`src/rtl/irq_ctrl_pkg.sv`:
```
// Shared constants and types for the irq_ctrl interrupt controller.
// Register map, FSM state encoding and STATUS register bit positions.
package irq_ctrl_pkg;

   localparam logic [1:0] IRQ_ENABLE_A  = 2'd0;
   localparam logic [1:0] IRQ_PENDING_A = 2'd1;
   localparam logic [1:0] IRQ_MODE_A    = 2'd2;
   localparam logic [1:0] IRQ_STATUS_A  = 2'd3;

   localparam int STAT_IRQ_B  = 8;
   localparam int STAT_SERV_B = 9;

   typedef enum logic [1:0] {
      IRQ_IDLE,
      IRQ_REQ,
      IRQ_SERV
   } irq_state_e;

endpackage

```
`src/rtl/irq_prio_enc.sv`:
```
// Fixed-priority encoder: reports whether any request is set and the
// index of the lowest set bit.
module irq_prio_enc #(
   parameter int N  = 8,
   parameter int IW = 5
) (
   input  logic [N-1:0]  req,
   output logic          valid,
   output logic [IW-1:0] idx
);

   // NOTE: every output of a combinational block gets a default first so no
   // path leaves it unassigned, which would otherwise infer a latch.
   always_comb begin
      valid = |req;
      idx   = '0;
      // Scan downwards so the lowest set index is the last one written.
      for (int i = N - 1; i >= 0; i--) begin
         if (req[i]) idx = IW'(i);
      end
   end

endmodule

```
`src/rtl/irq_ctrl.sv`:
```
// Prioritised interrupt controller with a four-register bus slave and a
// request/ack/eoi servicing FSM. Define IRQ_CTRL_SYNC_EN to add a 2-flop input synchroniser.
module irq_ctrl
   import irq_ctrl_pkg::*;
#(
   parameter int SRC_NUM = 8,
   parameter int ID_W    = 5
) (
   input  logic               clk,
   input  logic               rstn,
   input  logic [SRC_NUM-1:0] irq_src,
   input  logic [1:0]         bus_addr,
   input  logic               bus_we,
   input  logic [31:0]        bus_wd,
   output logic [31:0]        bus_rd,
   output logic               irq,
   output logic [ID_W-1:0]    irq_id,
   input  logic               irq_ack,
   input  logic               irq_eoi
);

   logic [SRC_NUM-1:0] src_s;
   logic [SRC_NUM-1:0] src_q;
   logic [SRC_NUM-1:0] enable;
   logic [SRC_NUM-1:0] mode;
   logic [SRC_NUM-1:0] pending;
   logic [SRC_NUM-1:0] pending_nxt;
   logic [SRC_NUM-1:0] edge_hit;
   logic [SRC_NUM-1:0] w1c;
   logic [SRC_NUM-1:0] ack_clr;
   logic [SRC_NUM-1:0] eligible;
   logic               win_valid;
   logic [ID_W-1:0]    win_idx;
   irq_state_e         state;
   irq_state_e         state_nxt;
   logic               unused_wd;

`ifdef IRQ_CTRL_SYNC_EN
   logic [SRC_NUM-1:0] sync1;
   logic [SRC_NUM-1:0] sync2;

   always_ff @(posedge clk or negedge rstn) begin
      if (!rstn) begin
         sync1 <= '0;
         sync2 <= '0;
      end else begin
         sync1 <= irq_src;
         sync2 <= sync1;
      end
   end

   assign src_s = sync2;
`else
   assign src_s = irq_src;
`endif

   assign edge_hit  = src_s & ~src_q;
   assign w1c       = (bus_we && bus_addr == IRQ_PENDING_A) ? bus_wd[SRC_NUM-1:0] : '0;
   assign eligible  = pending & enable;
   assign unused_wd = ^bus_wd;

   always_comb begin
      ack_clr = '0;
      if (state == IRQ_REQ && irq_ack) begin
         for (int i = 0; i < SRC_NUM; i++) ack_clr[i] = (irq_id == ID_W'(i));
      end
   end

   // Edge bits hold until cleared, with a simultaneous new edge winning;
   // level bits simply mirror the sampled line.
   assign pending_nxt = (mode & ((pending & ~w1c & ~ack_clr) | edge_hit))
                      | (~mode & src_s);

   // NOTE: state registers use non-blocking assignments so every flop
   // samples the pre-edge values, independent of statement order.
   always_ff @(posedge clk or negedge rstn) begin
      if (!rstn) begin
         enable  <= '0;
         mode    <= '0;
         pending <= '0;
         src_q   <= '0;
      end else begin
         src_q   <= src_s;
         pending <= pending_nxt;
         if (bus_we && bus_addr == IRQ_ENABLE_A) enable <= bus_wd[SRC_NUM-1:0];
         if (bus_we && bus_addr == IRQ_MODE_A)   mode   <= bus_wd[SRC_NUM-1:0];
      end
   end

   irq_prio_enc #(
      .N  (SRC_NUM),
      .IW (ID_W)
   ) u_prio (
      .req   (eligible),
      .valid (win_valid),
      .idx   (win_idx)
   );

   always_comb begin
      state_nxt = state;
      case (state)
         IRQ_IDLE: if (win_valid) state_nxt = IRQ_REQ;
         IRQ_REQ:  if (irq_ack)   state_nxt = IRQ_SERV;
         IRQ_SERV: if (irq_eoi)   state_nxt = IRQ_IDLE;
         default:                 state_nxt = IRQ_IDLE;
      endcase
   end

   // irq_id is captured only on leaving IDLE, so it stays put through REQ.
   always_ff @(posedge clk or negedge rstn) begin
      if (!rstn) begin
         state  <= IRQ_IDLE;
         irq    <= 1'b0;
         irq_id <= '0;
      end else begin
         state <= state_nxt;
         irq   <= (state_nxt == IRQ_REQ);
         if (state == IRQ_IDLE && win_valid) irq_id <= win_idx;
      end
   end

   always_comb begin
      bus_rd = '0;
      case (bus_addr)
         IRQ_ENABLE_A:  bus_rd[SRC_NUM-1:0] = enable;
         IRQ_PENDING_A: bus_rd[SRC_NUM-1:0] = pending;
         IRQ_MODE_A:    bus_rd[SRC_NUM-1:0] = mode;
         IRQ_STATUS_A: begin
            bus_rd[ID_W-1:0]    = irq_id;
            bus_rd[STAT_IRQ_B]  = irq;
            bus_rd[STAT_SERV_B] = (state == IRQ_SERV);
         end
         default: bus_rd = '0;
      endcase
   end

endmodule
```
`config.mk`:
```
export PLATFORM = ihp-sg13g2
export DESIGN_NAME = irq_ctrl
export DESIGN_NICKNAME = d
export VERILOG_FILES = /design/src/rtl/irq_ctrl_pkg.sv /design/src/rtl/irq_prio_enc.sv /design/src/rtl/irq_ctrl.sv
export SDC_FILE = /design/constraint.sdc
export NUM_CORES = 1
export LEC_CHECK = 0
export ABC_AREA = 0
export BUFFER_PORTS_ARGS = -buffer_cell sg13g2_buf_2
export CAP_MARGIN = 20
export CORE_MARGIN = 24
export CORE_UTILIZATION = 50
export DETAILED_ROUTE_END_ITERATION = 10
export GPL_ROUTABILITY_DRIVEN = 1
export PLACE_DENSITY = 0.82
export SYNTH_ARGS = -nofsm -noshare
export SYNTH_HDL_FRONTEND = slang
export SYNTH_SLANG_ARGS = --single-unit
```
`constraint.sdc`:
```
create_clock -name clk -period 1 [get_ports clk]
set_input_delay 0 -clock clk [delete_from_list [all_inputs] [get_ports clk]]
set_output_delay 0 -clock clk [all_outputs]
set_load 0.03 [all_outputs]
```
-- Yosys cells after proc, flatten, opt, wreduce, memory -nomap -nowiden
Index checks and enable logic that the tools add are counted.
- bits in registers: 40
- output and inout port bits: 38
- eq/ne operators: 13
- mux-type cells: 17
- bitwise operators: 12
- reduce and logical (&&, ||, !) cells: 9
- operators with widths (cell ; number):
    $and 8x8->8 ; 6
    $not 8->8 ; 4
    $mux 3 ; 8
    $eq 5x3->1 const B ; 4
    $pmux 5 s4 ; 1
    $mux 8 ; 2
    $or 8x8->8 ; 2
    $eq 5x2->1 const B ; 2
    $pmux 3 s3 ; 1
    $mux 2 ; 4
    $reduce_or 8->1 ; 1
    $eq 2x1->1 const B ; 3
    $eq 2x2->1 const B ; 3
    $pmux 2 s3 ; 1
    $eq 5x1->1 const B ; 1
    $logic_and 1x1->1 ; 5
    $logic_not 5->1 ; 1
    $logic_not 2->1 ; 2

-- Depth between registers and ports, before layout
Gate-level depths: netlist of run 1.
- depth in word-level cells: 9
- gate-level depth with buffers: 5
- mapped depth without buffers: 4

-- By module
Synthesis of run 1 repeated with hierarchy kept, for this count alone.
- cell total of the unflattened synthesis: 221
- area, all modules: 3743.1 um^2
- by module, submodules not included (module ; instances ; cells an instance ; area an instance (um^2) ; sequential area each (um^2)):
    irq_ctrl ; 1 ; 202 ; 3567.1 ; 1910.6
    irq_prio_enc ; 1 ; 19 ; 176.0 ; 0.0

-- Least setup slack after synthesis of run 1
No wires, ideal clock.
- path type: reg2reg
- start: register irq (netlist name)
- end: register pending[6]
- setup time: 0.119 ns
- arrival time: 0.781 ns
- slack: 0.100 ns
- cell stages (with the launch flop): 5
- path buffers: 0
- clock period less this slack: 0.900 ns
- path through: dfrbpq_1 -> nand3b_1 -> nor2_2 -> a221oi_1 -> a21o_1
- RTL lines (item ; RTL line ; text):
    to (signal assigned) ; irq_ctrl.sv:84 ; pending <= pending_nxt;
    to (decl) ; irq_ctrl.sv:26 ; logic [SRC_NUM-1:0] pending;

-- Worst setup path in the final report of run 1
- start: input port irq_ack
- end: register pending[6]
- longest elaborated chain between the ends: 7
- ends and longest elaborated chain (item ; RTL line ; text):
    from (decl) ; irq_ctrl.sv:18 ; input logic irq_ack,
    $logic_and 1x1->1 ; irq_ctrl.sv:64 ; if (state == IRQ_REQ && irq_ack) begin
    $mux 8 ; irq_ctrl.sv:64 ;
    $not 8->8 ; irq_ctrl.sv:71 ; assign pending_nxt = (mode & ((pending & ~w1c & ~ack_clr) | edge_hit))
    $and 8x8->8 ; irq_ctrl.sv:71 ;
    $or 8x8->8 ; irq_ctrl.sv:71 ;
    $and 8x8->8 ; irq_ctrl.sv:71 ;
    $or 8x8->8 ; irq_ctrl.sv:72 ; | (~mode & src_s);
    net pending_nxt[6] ; irq_ctrl.sv:27 ; logic [SRC_NUM-1:0] pending_nxt;
The timed path passes the listed nets, and every way through them passes these cells.
A chain may end at the register's enable or synchronous reset.

==> impl_results.html, run 1 <==
<table>
<tr><th>Metric</th><th>Value</th></tr>
<tr><th colspan="2">Cells and area</th></tr>
<tr><td>Final core utilization</td><td>approximately 64%</td></tr>
<tr><td>Fraction of layout cells with a size suffix above 1</td><td>between 20% and 30%</td></tr>
<tr><td>Layout Cell Area excl Fill</td><td>roughly 0.0042 mm^2</td></tr>
<tr><td>Final Net Count</td><td>about 310</td></tr>
<tr><td>Area Growth Syn to Fin</td><td>21.4%</td></tr>
<tr><td>Final-layout fill cell count</td><td>approximately 330</td></tr>
<tr><td>Final antenna diode count</td><td>0</td></tr>
<tr><th colspan="2">Clock network</th></tr>
<tr><td>TritonCTS clock tree</td><td>built</td></tr>
<tr><td>CTS HTree Levels</td><td>3</td></tr>
<tr><td>Number of clock sinks</td><td>37</td></tr>
<tr><td>CTS clk-pin slew, worst paths</td><td>40 ps</td></tr>
<tr><td>CTS max path bufs</td><td>2</td></tr>
<tr><td>Master cell of the clock root buffer</td><td>sg13g2_buf_4</td></tr>
<tr><td>Total CTS buffers</td><td>9</td></tr>
<tr><td>Later-pin clock latency in the skew report</td><td>roughly 220 ps</td></tr>
<tr><th colspan="2">Die</th></tr>
<tr><td>Count of standard-cell rows</td><td>21</td></tr>
<tr><td>Initial cell density of the core</td><td>between 50% and 60%</td></tr>
<tr><td>Core Area</td><td>0.00663 mm^2</td></tr>
<tr><td>Die height</td><td>roughly 130 um</td></tr>
<tr><td>Area enclosed by the die boundary</td><td>0.0173 mm^2</td></tr>
<tr><td>Number of top-level pins</td><td>85</td></tr>
<tr><td>Die extent in x</td><td>132 um</td></tr>
<tr><td>Well tap count</td><td>0</td></tr>
<tr><th colspan="2">Critical path</th></tr>
<tr><td>Data required, critical path</td><td>approximately 1100 ps</td></tr>
<tr><td>Arrival time at the worst endpoint</td><td>around 1100 ps</td></tr>
<tr><td>Type of destination of the critical path</td><td>flop</td></tr>
<tr><td>Top fanout value on the critical path</td><td>4</td></tr>
<tr><td>Startpoint Class</td><td>input port</td></tr>
<tr><td>Path type of the worst setup path</td><td>in -&gt; reg</td></tr>
<tr><th colspan="2">Detailed routing</th></tr>
<tr><td>Uppermost routed layer</td><td>Metal5</td></tr>
<tr><td>Residual DRC count</td><td>0</td></tr>
<tr><td>Routed Metal2 length</td><td>~4.1 mm</td></tr>
<tr><td>Post-route antenna net violation count</td><td>0</td></tr>
<tr><td>Routed length on Metal4</td><td>about 270 um</td></tr>
<tr><td>Routed Wire Length</td><td>about 7.5 mm</td></tr>
<tr><td>Drt first pass iters</td><td>4</td></tr>
<tr><td>Routed wire length per instance</td><td>28.8 um</td></tr>
<tr><td>Starting DRC count in detailed routing</td><td>about 110</td></tr>
<tr><td>Vias/cell</td><td>roughly 6</td></tr>
<tr><td>Metal3 wire length</td><td>3.10 mm</td></tr>
<tr><td>Vias post-DR</td><td>between 1500 and 2000</td></tr>
<tr><th colspan="2">Synth</th></tr>
<tr><td>Part of the Yosys area used for sequential elements</td><td>approximately half</td></tr>
<tr><td>Prevailing post-synth register cell</td><td>sg13g2_dfrbpq_1</td></tr>
<tr><td>Post-synthesis cell type with the largest combined area</td><td>sg13g2_dfrbpq_1</td></tr>
<tr><td>Yosys top cell area share</td><td>51.9%</td></tr>
<tr><td>Cell types with the highest counts after synthesis</td><td>sg13g2_dfrbpq_1, sg13g2_nand2_1, sg13g2_buf_1, sg13g2_mux2_1, sg13g2_o21ai_1</td></tr>
<tr><td>Post-synthesis average cell area</td><td>between 15 and 20 um^2</td></tr>
<tr><td>Synthesized netlist cell count</td><td>between 150 and 200</td></tr>
<tr><td>Most repeated cell in the gate-level netlist after synthesis</td><td>sg13g2_dfrbpq_1</td></tr>
<tr><td>Top post-synthesis cells by area</td><td>sg13g2_dfrbpq_1, sg13g2_mux2_1, sg13g2_nand2_1</td></tr>
<tr><td>Flip-flop and latch count after synthesis</td><td>37</td></tr>
<tr><td>YS warnings</td><td>1</td></tr>
<tr><td>Area of the mapped netlist</td><td>~0.0035 mm^2</td></tr>
<tr><td>Count of unique library cells instantiated by Yosys</td><td>25</td></tr>
<tr><th colspan="2">Power and ir drop</th></tr>
<tr><td>Leakage power of the design</td><td>roughly 180 nW</td></tr>
<tr><td>Maximum resistive drop on vdd</td><td>11800 uV</td></tr>
<tr><td>PwrDens</td><td>1010 mW/mm^2</td></tr>
<tr><th colspan="2">STA</th></tr>
<tr><td>Setup Total Neg Slack</td><td>0 ps</td></tr>
<tr><td>Worst Setup Slack, final</td><td>between 50 and 60 ps</td></tr>
<tr><td>Max-slew headroom at the worst pin</td><td>between 70% and 80%</td></tr>
<tr><td>Final Max Tran Viols</td><td>0</td></tr>
<tr><td>Final setup violation count</td><td>0</td></tr>
<tr><td>Worst clock skew on the final layout</td><td>roughly 5 ps</td></tr>
<tr><td>Period minus WS final</td><td>between 900 and 1000 ps</td></tr>
<tr><td>Final Cycle Share</td><td>a little over nine tenths</td></tr>
<tr><td>Endpoints failing hold</td><td>0</td></tr>
<tr><td>Setup repair after global routing missed its margin</td><td>no</td></tr>
<tr><td>Slew at the pin closest to its max-slew limit</td><td>~540 ps</td></tr>
<tr><td>FMAX</td><td>1060 MHz</td></tr>
<tr><td>Number of max-fanout violations in the final report</td><td>0</td></tr>
<tr><th colspan="2">Hold path</th></tr>
<tr><td>Hold crit path type</td><td>in -&gt; async</td></tr>
<tr><th colspan="2">Flow run</th></tr>
<tr><td>Max-cap violation count</td><td>0</td></tr>
<tr><th colspan="2">Place</th></tr>
<tr><td>Placed standard-cell area</td><td>between 0.003 and 0.004 mm^2</td></tr>
<tr><td>Worst setup timing slack at the placement stage</td><td>~17 ps</td></tr>
<tr><td>Total of buffers placed on input and output ports</td><td>36</td></tr>
<tr><td>Routability Congestion</td><td>between 0.4 and 0.5</td></tr>
<tr><td>Final HPWL DP</td><td>around 5.9 mm</td></tr>
<tr><th colspan="2">Global routing</th></tr>
<tr><td>Antenna violations before repair</td><td>0</td></tr>
<tr><td>Combined global-route utilization of all metal layers</td><td>under 10%</td></tr>
<tr><td>Vias in the first global route</td><td>approximately 1600</td></tr>
<tr><td>Congestion Overflow GR</td><td>0</td></tr>
<tr><td>Wire length of the first global-routing pass</td><td>between 10 and 15 mm</td></tr>
<tr><td>Largest net degree at the start of global routing</td><td>9</td></tr>
<tr><th colspan="2">Status</th></tr>
<tr><td>Run status</td><td>completed</td></tr>
</table>
## worst max-delay path: stages
cell and delay (ps):
sg13g2_dlygate4sd3_1 350, sg13g2_buf_2 80, sg13g2_nand3b_1 190, sg13g2_nor2_2 180
sg13g2_a221oi_1 120, sg13g2_a21o_1 130
## worst paths after layout
| kind | start | end | slack, ps | depth (start not counted) |
|---|---|---|---|---|
| max | irq_ack | pending[6] | 60 | 6 |
| min | rstn | pending[6] | 20 | 1 |
| max reg2reg | state[1] | pending[6] | 70 | 4 |
| min reg2reg | enable[3] | enable[3] | 350 | 1 |
| max in group asynchronous | rstn | enable[1] | 660 | 3 |
| min in group clk | bus_we | pending[6] | 230 | 5 |
## registers in the layout, indices dropped and copies added, names as in the netlist
register  count
mode          8
pending       8
irq_id        3
src_q         8
irq           1
enable        8
state         1
## per-stage QoR
step / cells / power (W) / hold WS, ps
finish: 260 / 0.00428 / 21.5
CTS: 260 / 0.00429 / 15.4
detailed placement: 230 / 0.00358 / 99.8
global placement: 230 / 0.00354 / 97.3
floorplan: 210 / 0.00322 / 32.2
global route: 260 / 0.00449 / 5.16
## logic make-up (layout without fill, tap and decap cells)
group,after synthesis,in the layout,synth area share [%]
buffers and inverters,33,83,9.25
multiplexers,19,19,11.6
flip-flops,37,37,51.9
AND/OR/NAND/NOR,53,53,12.9
AO/OA/AOI/OAI,44,44,14.1
other,1,24,0.208
## per-layer routing
metal   global-route usage, %  vias up
Metal5                      0        -
Metal4                      0        3
Metal3                   9.03       35
Metal2                   16.1      693
Metal1                      -      793
## layout make-up
type	count	area (um^2)	area share [%]
Timing Repair Buffer	65	706	16.7
Tie cell	24	174	4.11
Inverter	6	50.8	1.20
Multi-Input combinational cell	116	1350	31.8
Sequential cell	37	1810	42.8
Clock buffer	9	131	3.08
Clock inverter	3	16.3	0.385
## placed cells by master, fill, tap and decap left out
cell                  netlist  final
sg13g2_buf_2                0     39
sg13g2_dfrbpq_1            37     37
sg13g2_nand2_1             27     27
sg13g2_tielo                1     24
sg13g2_dlygate4sd3_1        0     18
sg13g2_mux2_1              16     16
sg13g2_o21ai_1             11     11
sg13g2_and2_1               9      9
sg13g2_a21oi_1              9      9
sg13g2_a21o_1               9      9
sg13g2_a221oi_1             9      9
sg13g2_buf_4                0      9
sg13g2_buf_1               25      8
sg13g2_inv_1                4      7
sg13g2_a22oi_1              6      6
sg13g2_nor2_1               4      4
sg13g2_mux4_1               3      3
sg13g2_nor2_2               2      2
sg13g2_nor2b_1              2      2
sg13g2_nor3_2               2      2
sg13g2_nor3_1               2      2
sg13g2_nand3_1              2      2
sg13g2_inv_4                1      1
sg13g2_nand3b_1             1      1
sg13g2_and4_1               1      1
sg13g2_inv_8                1      1
sg13g2_or2_1                1      1
## what timing repair did
| action | 4_1_cts | 5_1_grt |
|---|---|---|
| setup endpoints to repair | 0 | 1 |
| resized for setup | 0 | 0 |
| setup buffers | 0 | 0 |
| hold buffers | 18 | 0 |
| hold endpoints to repair | 34 | 0 |
## power breakdown
group	internal [W]	switching [W]
logic	0.000440	0.000630
clock network	0.000338	0.000328
registers	0.00236	0.000190
(Power assumes the default switching activity.)
==> run 2: changes to the inputs <==
--- a/config.mk
+++ b/config.mk
@@ -13,6 +13,7 @@
 export DETAILED_ROUTE_END_ITERATION = 10
 export GPL_ROUTABILITY_DRIVEN = 1
 export PLACE_DENSITY = 0.82
+export SETUP_SLACK_MARGIN = 0.5
 export SYNTH_ARGS = -nofsm -noshare
 export SYNTH_HDL_FRONTEND = slang
 export SYNTH_SLANG_ARGS = --single-unit
==> constraint.sdc (replaced) <==
create_clock -name clk -period 1 [get_ports clk]
set_input_delay 0 -clock clk [delete_from_list [all_inputs] [get_ports clk]]
set_output_delay 0 -clock clk [all_outputs]
set_load 0.005 [all_outputs]
==> impl_results.html, run 2 (synthesis results as in run 1) <==
<table>
<tr><th>Metric</th><th>Value</th></tr>
<tr><th colspan="2">STA</th></tr>
<tr><td>Setup repair after global routing missed its margin</td><td>yes</td></tr>
<tr><td>Period minus WS final</td><td>about 900 ps</td></tr>
<tr><td>Worst Setup Slack, final</td><td>roughly 95 ps</td></tr>
<tr><td>Number of max-fanout violations in the final report</td><td>0</td></tr>
<tr><td>Slew at the pin closest to its max-slew limit</td><td>319 ps</td></tr>
<tr><td>Final Max Tran Viols</td><td>0</td></tr>
<tr><td>Final setup violation count</td><td>0</td></tr>
<tr><td>Final Cycle Share</td><td>between 90% and 100%</td></tr>
<tr><td>FMAX</td><td>about 1100 MHz</td></tr>
<tr><td>Worst clock skew on the final layout</td><td>between 7 and 8 ps</td></tr>
<tr><td>Max-slew headroom at the worst pin</td><td>87.3%</td></tr>
<tr><td>Endpoints failing hold</td><td>0</td></tr>
<tr><th colspan="2">Detailed routing</th></tr>
<tr><td>Post-route antenna net violation count</td><td>0</td></tr>
<tr><td>Vias post-DR</td><td>around 1700</td></tr>
<tr><td>Routed length on Metal4</td><td>around 350 um</td></tr>
<tr><td>Metal3 wire length</td><td>~3.4 mm</td></tr>
<tr><td>Routed Wire Length</td><td>around 8.6 mm</td></tr>
<tr><td>Residual DRC count</td><td>0</td></tr>
<tr><td>Routed Metal2 length</td><td>~5 mm</td></tr>
<tr><td>Routed wire length per instance</td><td>slightly below 30 um</td></tr>
<tr><td>Vias/cell</td><td>5.71</td></tr>
<tr><td>Drt first pass iters</td><td>4</td></tr>
<tr><td>Uppermost routed layer</td><td>Metal4</td></tr>
<tr><td>Starting DRC count in detailed routing</td><td>around 180</td></tr>
<tr><th colspan="2">Flow run</th></tr>
<tr><td>Max-cap violation count</td><td>0</td></tr>
<tr><th colspan="2">Global routing</th></tr>
<tr><td>Vias in the first global route</td><td>~1700</td></tr>
<tr><td>Largest net degree at the start of global routing</td><td>9</td></tr>
<tr><td>Congestion Overflow GR</td><td>0</td></tr>
<tr><td>Wire length of the first global-routing pass</td><td>between 10 and 15 mm</td></tr>
<tr><td>Combined global-route utilization of all metal layers</td><td>a little under 7%</td></tr>
<tr><td>Antenna violations before repair</td><td>0</td></tr>
<tr><th colspan="2">Critical path</th></tr>
<tr><td>Type of destination of the critical path</td><td>flop</td></tr>
<tr><td>Top fanout value on the critical path</td><td>4</td></tr>
<tr><td>Startpoint Class</td><td>flop</td></tr>
<tr><td>Path type of the worst setup path</td><td>reg -&gt; reg</td></tr>
<tr><td>Arrival time at the worst endpoint</td><td>slightly above 1000 ps</td></tr>
<tr><td>Slack of the worst reg-to-reg path</td><td>~95 ps</td></tr>
<tr><td>Data required, critical path</td><td>between 1000 and 1500 ps</td></tr>
<tr><th colspan="2">Die</th></tr>
<tr><td>Die extent in x</td><td>132 um</td></tr>
<tr><td>Core Area</td><td>0.00663 mm^2</td></tr>
<tr><td>Count of standard-cell rows</td><td>21</td></tr>
<tr><td>Initial cell density of the core</td><td>52.7%</td></tr>
<tr><td>Number of top-level pins</td><td>85</td></tr>
<tr><td>Well tap count</td><td>0</td></tr>
<tr><td>Area enclosed by the die boundary</td><td>approximately 0.017 mm^2</td></tr>
<tr><td>Die height</td><td>approximately 130 um</td></tr>
<tr><th colspan="2">Place</th></tr>
<tr><td>Worst setup timing slack at the placement stage</td><td>between 0.2 and 0.25 ps</td></tr>
<tr><td>Final HPWL DP</td><td>5.84 mm</td></tr>
<tr><td>Total of buffers placed on input and output ports</td><td>36</td></tr>
<tr><td>Routability Congestion</td><td>around 0.49</td></tr>
<tr><th colspan="2">Clock network</th></tr>
<tr><td>CTS HTree Levels</td><td>3</td></tr>
<tr><td>Number of clock sinks</td><td>37</td></tr>
<tr><td>Later-pin clock latency in the skew report</td><td>approximately 230 ps</td></tr>
<tr><td>CTS max path bufs</td><td>2</td></tr>
<tr><td>CTS clk-pin slew, worst paths</td><td>about 40 ps</td></tr>
<tr><td>TritonCTS clock tree</td><td>built</td></tr>
<tr><td>Master cell of the clock root buffer</td><td>sg13g2_buf_4</td></tr>
<tr><td>Total CTS buffers</td><td>9</td></tr>
<tr><td>Post-cts hold buffer count</td><td>17</td></tr>
<tr><th colspan="2">Power and ir drop</th></tr>
<tr><td>Leakage power of the design</td><td>between 150 and 200 nW</td></tr>
<tr><td>Fraction of power consumed by combinational cells</td><td>27.1%</td></tr>
<tr><td>Internal power</td><td>roughly 0.0034 W</td></tr>
<tr><td>Clock network fraction of total power</td><td>15.3%</td></tr>
<tr><td>PwrDens</td><td>around 970 mW/mm^2</td></tr>
<tr><td>Flop pwr share</td><td>57.6%</td></tr>
<tr><td>Switching component of the power</td><td>0.00113 W</td></tr>
<tr><td>Sw frac</td><td>about a quarter</td></tr>
<tr><td>Maximum resistive drop on vdd</td><td>about 8500 uV</td></tr>
<tr><th colspan="2">Cells and area</th></tr>
<tr><td>Area used by multi-input combinational logic</td><td>roughly 0.0014 mm^2</td></tr>
<tr><td>Sequential Area</td><td>~0.0018 mm^2</td></tr>
<tr><td>Most used cells in the layout excluding fill and tap cells</td><td>sg13g2_buf_2, sg13g2_buf_1, sg13g2_nand2_1</td></tr>
<tr><td>Most frequent standard cell in the layout excluding fill and tap cells</td><td>sg13g2_buf_2</td></tr>
<tr><td>Fraction of layout cells with a size suffix above 1</td><td>between 30% and 40%</td></tr>
<tr><td>Area Growth Syn to Fin</td><td>32.6%</td></tr>
<tr><td>Final antenna diode count</td><td>0</td></tr>
<tr><td>Final-layout fill cell count</td><td>approximately 310</td></tr>
<tr><td>Final core utilization</td><td>between 60% and 70%</td></tr>
<tr><td>Final Net Count</td><td>between 300 and 400</td></tr>
<tr><th colspan="2">Hold path</th></tr>
<tr><td>Hold crit path type</td><td>in -&gt; reg</td></tr>
<tr><th colspan="2">Status</th></tr>
<tr><td>Run status</td><td>completed</td></tr>
</table>
## run 2: changes by cell type in the layout (fill, tap and decap cells not counted), sizes merged
cell         change
buf             +35
dlygate4sd3      -1
## run 2: path summary, 6_finish.rpt
path                       startpoint          to  cells after the start
min                         bus_wd[6]  pending[6]                      3
min in group asynchronous        rstn    src_q[1]                      1
max reg2reg                  state[1]  pending[4]                      4
max in group asynchronous        rstn   irq_id[1]                      2
min reg2reg                 enable[6]   enable[6]                      1
max                          state[1]  pending[4]                      4
## run 2: per-stage QoR
step	instance area [um^2]	power [W]	hold WS, ps	instances	TNS (ps)
floorplan	3670	0.00305	32.2	210	0
detailed placement	3810	0.00339	99.0	231	0
global route	4630	0.00472	-13.2	294	-29.9
finish	4630	0.00449	3.26	294	0
global placement	3810	0.00335	97.2	231	0
CTS	4520	0.00436	-13.7	284	0
## run 2: cell type report
| cell class | instances | area share, % |
|---|---|---|
| flip-flops and latches | 37 | 39.8 |
| clock buffers | 9 | 2.82 |
| inverters | 6 | 1.25 |
| repair buffers | 99 | 21.7 |
| clock inverters | 3 | 0.353 |
| tie cells | 24 | 3.76 |
| multi-input cells | 116 | 30.3 |
## run 2: critical path, stage by stage (launching register included)
cell	delay [ps]
sg13g2_dfrbpq_2	190
sg13g2_nand3b_1	180
sg13g2_nor2_2	170
sg13g2_a221oi_1	120
sg13g2_a21o_1	140
## run 2: per-layer routing
| metal | track usage [%] | up-vias |
|---|---|---|
| Metal5 | 0 | - |
| Metal2 | 18.9 | 742 |
| Metal4 | 0 | 0 |
| Metal3 | 9.46 | 73 |
| Metal1 | - | 865 |
## run 2: power groups by stage
stage / registers [W] / clock network (W) / logic (W)
6_report: 0.00259 / 0.000686 / 0.00121
5_1_grt: 0.00261 / 0.000764 / 0.00134
4_1_cts: 0.00257 / 0.000700 / 0.00109
3_5_place_dp: 0.00260 / 0 / 0.000792
3_3_place_gp: 0.00259 / 0 / 0.000769
2_1_floorplan: 0.00253 / 0 / 0.000520
## run 2: timing repair
item / 4_1_cts / 5_1_grt
endpoints found under the setup margin: 43 / 35
pin swaps: 18 / 14
hold endpoints to repair: 34 / 3
resized for setup: 29 / 10
setup buffers: 24 / 10
==> run 3: changes to the inputs <==
--- a/config.mk
+++ b/config.mk
@@ -5,14 +5,14 @@
 export SDC_FILE = /design/constraint.sdc
 export NUM_CORES = 1
 export LEC_CHECK = 0
-export ABC_AREA = 0
+export ABC_AREA = 1
 export BUFFER_PORTS_ARGS = -buffer_cell sg13g2_buf_2
 export CAP_MARGIN = 20
 export CORE_MARGIN = 24
-export CORE_UTILIZATION = 50
+export CORE_UTILIZATION = 49
 export DETAILED_ROUTE_END_ITERATION = 10
 export GPL_ROUTABILITY_DRIVEN = 1
-export PLACE_DENSITY = 0.82
+export PLACE_DENSITY = 0.81
 export SETUP_SLACK_MARGIN = 0.5
 export SYNTH_ARGS = -nofsm -noshare
 export SYNTH_HDL_FRONTEND = slang
==> impl_results.html, run 3 <==
<table>
<tr><th>Metric</th><th>Value</th></tr>
<tr><th colspan="2">Synth</th></tr>
<tr><td>Part of the Yosys area used for sequential elements</td><td>52.5%</td></tr>
<tr><td>Top post-synthesis cells by area</td><td>sg13g2_dfrbpq_1, sg13g2_nand2_1, sg13g2_o21ai_1</td></tr>
<tr><td>YS warnings</td><td>1</td></tr>
<tr><td>Count of unique library cells instantiated by Yosys</td><td>22</td></tr>
<tr><td>Synthesized netlist cell count</td><td>242</td></tr>
<tr><td>Flip-flop and latch count after synthesis</td><td>37</td></tr>
<tr><td>Post-synthesis average cell area</td><td>14.3 um^2</td></tr>
<tr><td>Area of the mapped netlist</td><td>0.00345 mm^2</td></tr>
<tr><td>Post-synthesis cell type with the largest combined area</td><td>sg13g2_dfrbpq_1</td></tr>
<tr><td>Cell types with the highest counts after synthesis</td><td>sg13g2_nand2_1, sg13g2_dfrbpq_1, sg13g2_buf_1, sg13g2_o21ai_1, sg13g2_inv_1</td></tr>
<tr><td>Yosys top cell area share</td><td>around 52%</td></tr>
<tr><td>Most repeated cell in the gate-level netlist after synthesis</td><td>sg13g2_nand2_1</td></tr>
<tr><td>Prevailing post-synth register cell</td><td>sg13g2_dfrbpq_1</td></tr>
<tr><th colspan="2">Detailed routing</th></tr>
<tr><td>Drt first pass iters</td><td>6</td></tr>
<tr><td>Routed length on Metal4</td><td>240 um</td></tr>
<tr><td>Vias/cell</td><td>about 5.2</td></tr>
<tr><td>Routed wire length per instance</td><td>23.2 um</td></tr>
<tr><td>Starting DRC count in detailed routing</td><td>98</td></tr>
<tr><td>Routed Wire Length</td><td>roughly 8.2 mm</td></tr>
<tr><td>Residual DRC count</td><td>0</td></tr>
<tr><td>Metal3 wire length</td><td>3.48 mm</td></tr>
<tr><td>Vias post-DR</td><td>around 1800</td></tr>
<tr><td>Post-route antenna net violation count</td><td>0</td></tr>
<tr><td>Routed Metal2 length</td><td>4.46 mm</td></tr>
<tr><th colspan="2">Critical path</th></tr>
<tr><td>Type of destination of the critical path</td><td>flop</td></tr>
<tr><td>Startpoint Class</td><td>flop</td></tr>
<tr><td>Path type of the worst setup path</td><td>reg -&gt; reg</td></tr>
<tr><td>Data required, critical path</td><td>1100 ps</td></tr>
<tr><td>Top fanout value on the critical path</td><td>3</td></tr>
<tr><td>Arrival time at the worst endpoint</td><td>1080 ps</td></tr>
<tr><td>Startpoint of the worst setup timing path</td><td>state[1]</td></tr>
<tr><td>Worst flop-to-flop path startpoint</td><td>state[1]</td></tr>
<tr><th colspan="2">Flow run</th></tr>
<tr><td>Max-cap violation count</td><td>0</td></tr>
<tr><th colspan="2">Die</th></tr>
<tr><td>Area enclosed by the die boundary</td><td>approximately 0.017 mm^2</td></tr>
<tr><td>Core Area</td><td>about 0.0066 mm^2</td></tr>
<tr><td>Well tap count</td><td>0</td></tr>
<tr><td>Number of top-level pins</td><td>85</td></tr>
<tr><td>Die height</td><td>132 um</td></tr>
<tr><td>Count of standard-cell rows</td><td>21</td></tr>
<tr><td>Die extent in x</td><td>between 100 and 150 um</td></tr>
<tr><td>Initial cell density of the core</td><td>a little over half</td></tr>
<tr><th colspan="2">STA</th></tr>
<tr><td>Worst Setup Slack, final</td><td>17.3 ps</td></tr>
<tr><td>Number of max-fanout violations in the final report</td><td>0</td></tr>
<tr><td>Slew at the pin closest to its max-slew limit</td><td>228 ps</td></tr>
<tr><td>Final setup violation count</td><td>0</td></tr>
<tr><td>Endpoints failing hold</td><td>1</td></tr>
<tr><td>Final Max Tran Viols</td><td>0</td></tr>
<tr><td>Max-slew headroom at the worst pin</td><td>between 90% and 100%</td></tr>
<tr><td>Period minus WS final</td><td>roughly 980 ps</td></tr>
<tr><td>Worst clock skew on the final layout</td><td>6.19 ps</td></tr>
<tr><td>FMAX</td><td>1020 MHz</td></tr>
<tr><td>Setup repair after global routing missed its margin</td><td>yes</td></tr>
<tr><td>Final Cycle Share</td><td>between 90% and 100%</td></tr>
<tr><td>Post-route worst hold slack</td><td>-3.06 ps</td></tr>
<tr><th colspan="2">Power and ir drop</th></tr>
<tr><td>Post-layout total power</td><td>~0.0044 W</td></tr>
<tr><td>Internal power</td><td>roughly 0.0033 W</td></tr>
<tr><td>Sw frac</td><td>around 24%</td></tr>
<tr><td>Clock network fraction of total power</td><td>roughly 17%</td></tr>
<tr><td>Maximum resistive drop on vdd</td><td>between 9000 and 10000 uV</td></tr>
<tr><td>Flop pwr share</td><td>57.6%</td></tr>
<tr><td>Leakage power of the design</td><td>about 150 nW</td></tr>
<tr><td>Fraction of power consumed by combinational cells</td><td>about a quarter</td></tr>
<tr><td>Switching component of the power</td><td>between 0.001 and 0.0015 W</td></tr>
<tr><td>PwrDens</td><td>905 mW/mm^2</td></tr>
<tr><th colspan="2">Place</th></tr>
<tr><td>Routability Congestion</td><td>just under 0.5</td></tr>
<tr><td>Final HPWL DP</td><td>roughly 5.6 mm</td></tr>
<tr><td>Worst setup timing slack at the placement stage</td><td>approximately 100 ps</td></tr>
<tr><td>Total of buffers placed on input and output ports</td><td>36</td></tr>
<tr><td>Placed standard-cell area</td><td>a little under 0.004 mm^2</td></tr>
<tr><th colspan="2">Global routing</th></tr>
<tr><td>Vias in the first global route</td><td>~1800</td></tr>
<tr><td>Largest net degree at the start of global routing</td><td>9</td></tr>
<tr><td>Congestion Overflow GR</td><td>0</td></tr>
<tr><td>Combined global-route utilization of all metal layers</td><td>~6.3%</td></tr>
<tr><td>Antenna violations before repair</td><td>0</td></tr>
<tr><td>Wire length of the first global-routing pass</td><td>between 10 and 15 mm</td></tr>
<tr><th colspan="2">Clock network</th></tr>
<tr><td>Master cell of the clock root buffer</td><td>sg13g2_buf_4</td></tr>
<tr><td>Post-cts hold buffer count</td><td>18</td></tr>
<tr><td>CTS HTree Levels</td><td>3</td></tr>
<tr><td>Total CTS buffers</td><td>9</td></tr>
<tr><td>Later-pin clock latency in the skew report</td><td>approximately 230 ps</td></tr>
<tr><td>TritonCTS clock tree</td><td>built</td></tr>
<tr><td>Number of clock sinks</td><td>37</td></tr>
<tr><td>CTS max path bufs</td><td>2</td></tr>
<tr><td>CTS clk-pin slew, worst paths</td><td>approximately 40 ps</td></tr>
<tr><th colspan="2">Cells and area</th></tr>
<tr><td>Most used cells in the layout excluding fill and tap cells</td><td>sg13g2_nand2_1, sg13g2_buf_2, sg13g2_buf_1</td></tr>
<tr><td>Final antenna diode count</td><td>0</td></tr>
<tr><td>Layout Cell Area excl Fill</td><td>just under 0.005 mm^2</td></tr>
<tr><td>Final Net Count</td><td>396</td></tr>
<tr><td>Final core utilization</td><td>between 70 and 80%</td></tr>
<tr><td>Fraction of layout cells with a size suffix above 1</td><td>between 30% and 40%</td></tr>
<tr><td>Most frequent standard cell in the layout excluding fill and tap cells</td><td>sg13g2_nand2_1</td></tr>
<tr><td>Area Growth Syn to Fin</td><td>39.7%</td></tr>
<tr><th colspan="2">Status</th></tr>
<tr><td>Failing checks</td><td>negative hold slack</td></tr>
<tr><td>Run status</td><td>finished, violations left</td></tr>
<tr><th colspan="2">Hold path</th></tr>
<tr><td>Hold Crit Start</td><td>bus_we</td></tr>
<tr><td>Hold crit path type</td><td>in -&gt; reg</td></tr>
</table>
-- run 3: kinds of logic after synthesis --
family	after synthesis	synth area share, %
buffers and inverters	47	9.72
AND/OR/NAND/NOR	123	28.2
AO/OA/AOI/OAI	34	9.40
other	1	0.210
flip-flops	37	52.5
-- run 3: layout make-up --
cell class / instances / area (um^2)
tie cells: 24 / 174
clock inverters: 3 / 16.3
inverters: 20 / 114
fillers: 289 / 1810
flip-flops and latches: 37 / 1860
repair buffers: 100 / 1080
clock buffers: 12 / 152
multi-input cells: 157 / 1420
-- run 3: routing by layer --
| layer | track usage, % | up-vias | share of wire, % |
|---|---|---|---|
| Metal1 | - | 982 | - |
| Metal2 | 15.6 | 791 | 54 |
| Metal3 | 10.1 | 46 | 43 |
| Metal4 | 0 | 2 | 2.9 |
| Metal5 | 0 | - | 0.098 |
-- run 3: critical path, cell delays in order, from the launching register on --
cell             delay, ps
sg13g2_dfrbpq_2        190
sg13g2_inv_2            30
sg13g2_nand3_1         130
sg13g2_buf_1           100
sg13g2_buf_1            70
sg13g2_buf_1            60
sg13g2_buf_1            70
sg13g2_buf_1            80
sg13g2_buf_2            90
sg13g2_o21ai_1          30
-- run 3: repair_timing --
action	4_1_cts	5_1_grt
gates cloned	0	0
endpoints found under the setup margin	27	32
hold endpoints to repair	33	2
setup buffers	21	12
pin swaps	11	10
resized for setup	33	29
-- run 3: metrics by stage --
| stage | instances | setup TNS (ps) |
|---|---|---|
| final | 353 | 0 |
| after global routing | 353 | -27.9 |
| after CTS | 341 | 0 |
| after detailed placement | 287 | 0 |
| after global placement | 287 | 0 |
| after floorplan | 265 | 0 |
-- run 3: power by group through the flow --
stage	clock network, W	logic, W	registers [W]
2_1_floorplan	0	0.000413	0.00246
3_3_place_gp	0	0.000627	0.00251
3_5_place_dp	0	0.000646	0.00251
4_1_cts	0.000730	0.000891	0.00250
5_1_grt	0.000803	0.00124	0.00254
6_report	0.000722	0.00113	0.00251
-- run 3: worst paths after layout --
kind,endpoint,slack (ps),depth (start not counted)
setup / recovery,state[1],20,9
hold / removal,mode[7],-3,3
setup reg to reg,state[1],20,9
hold reg to reg,enable[4],310,2
max in group asynchronous,mode[7],680,2
min in group asynchronous,enable[0],20,1
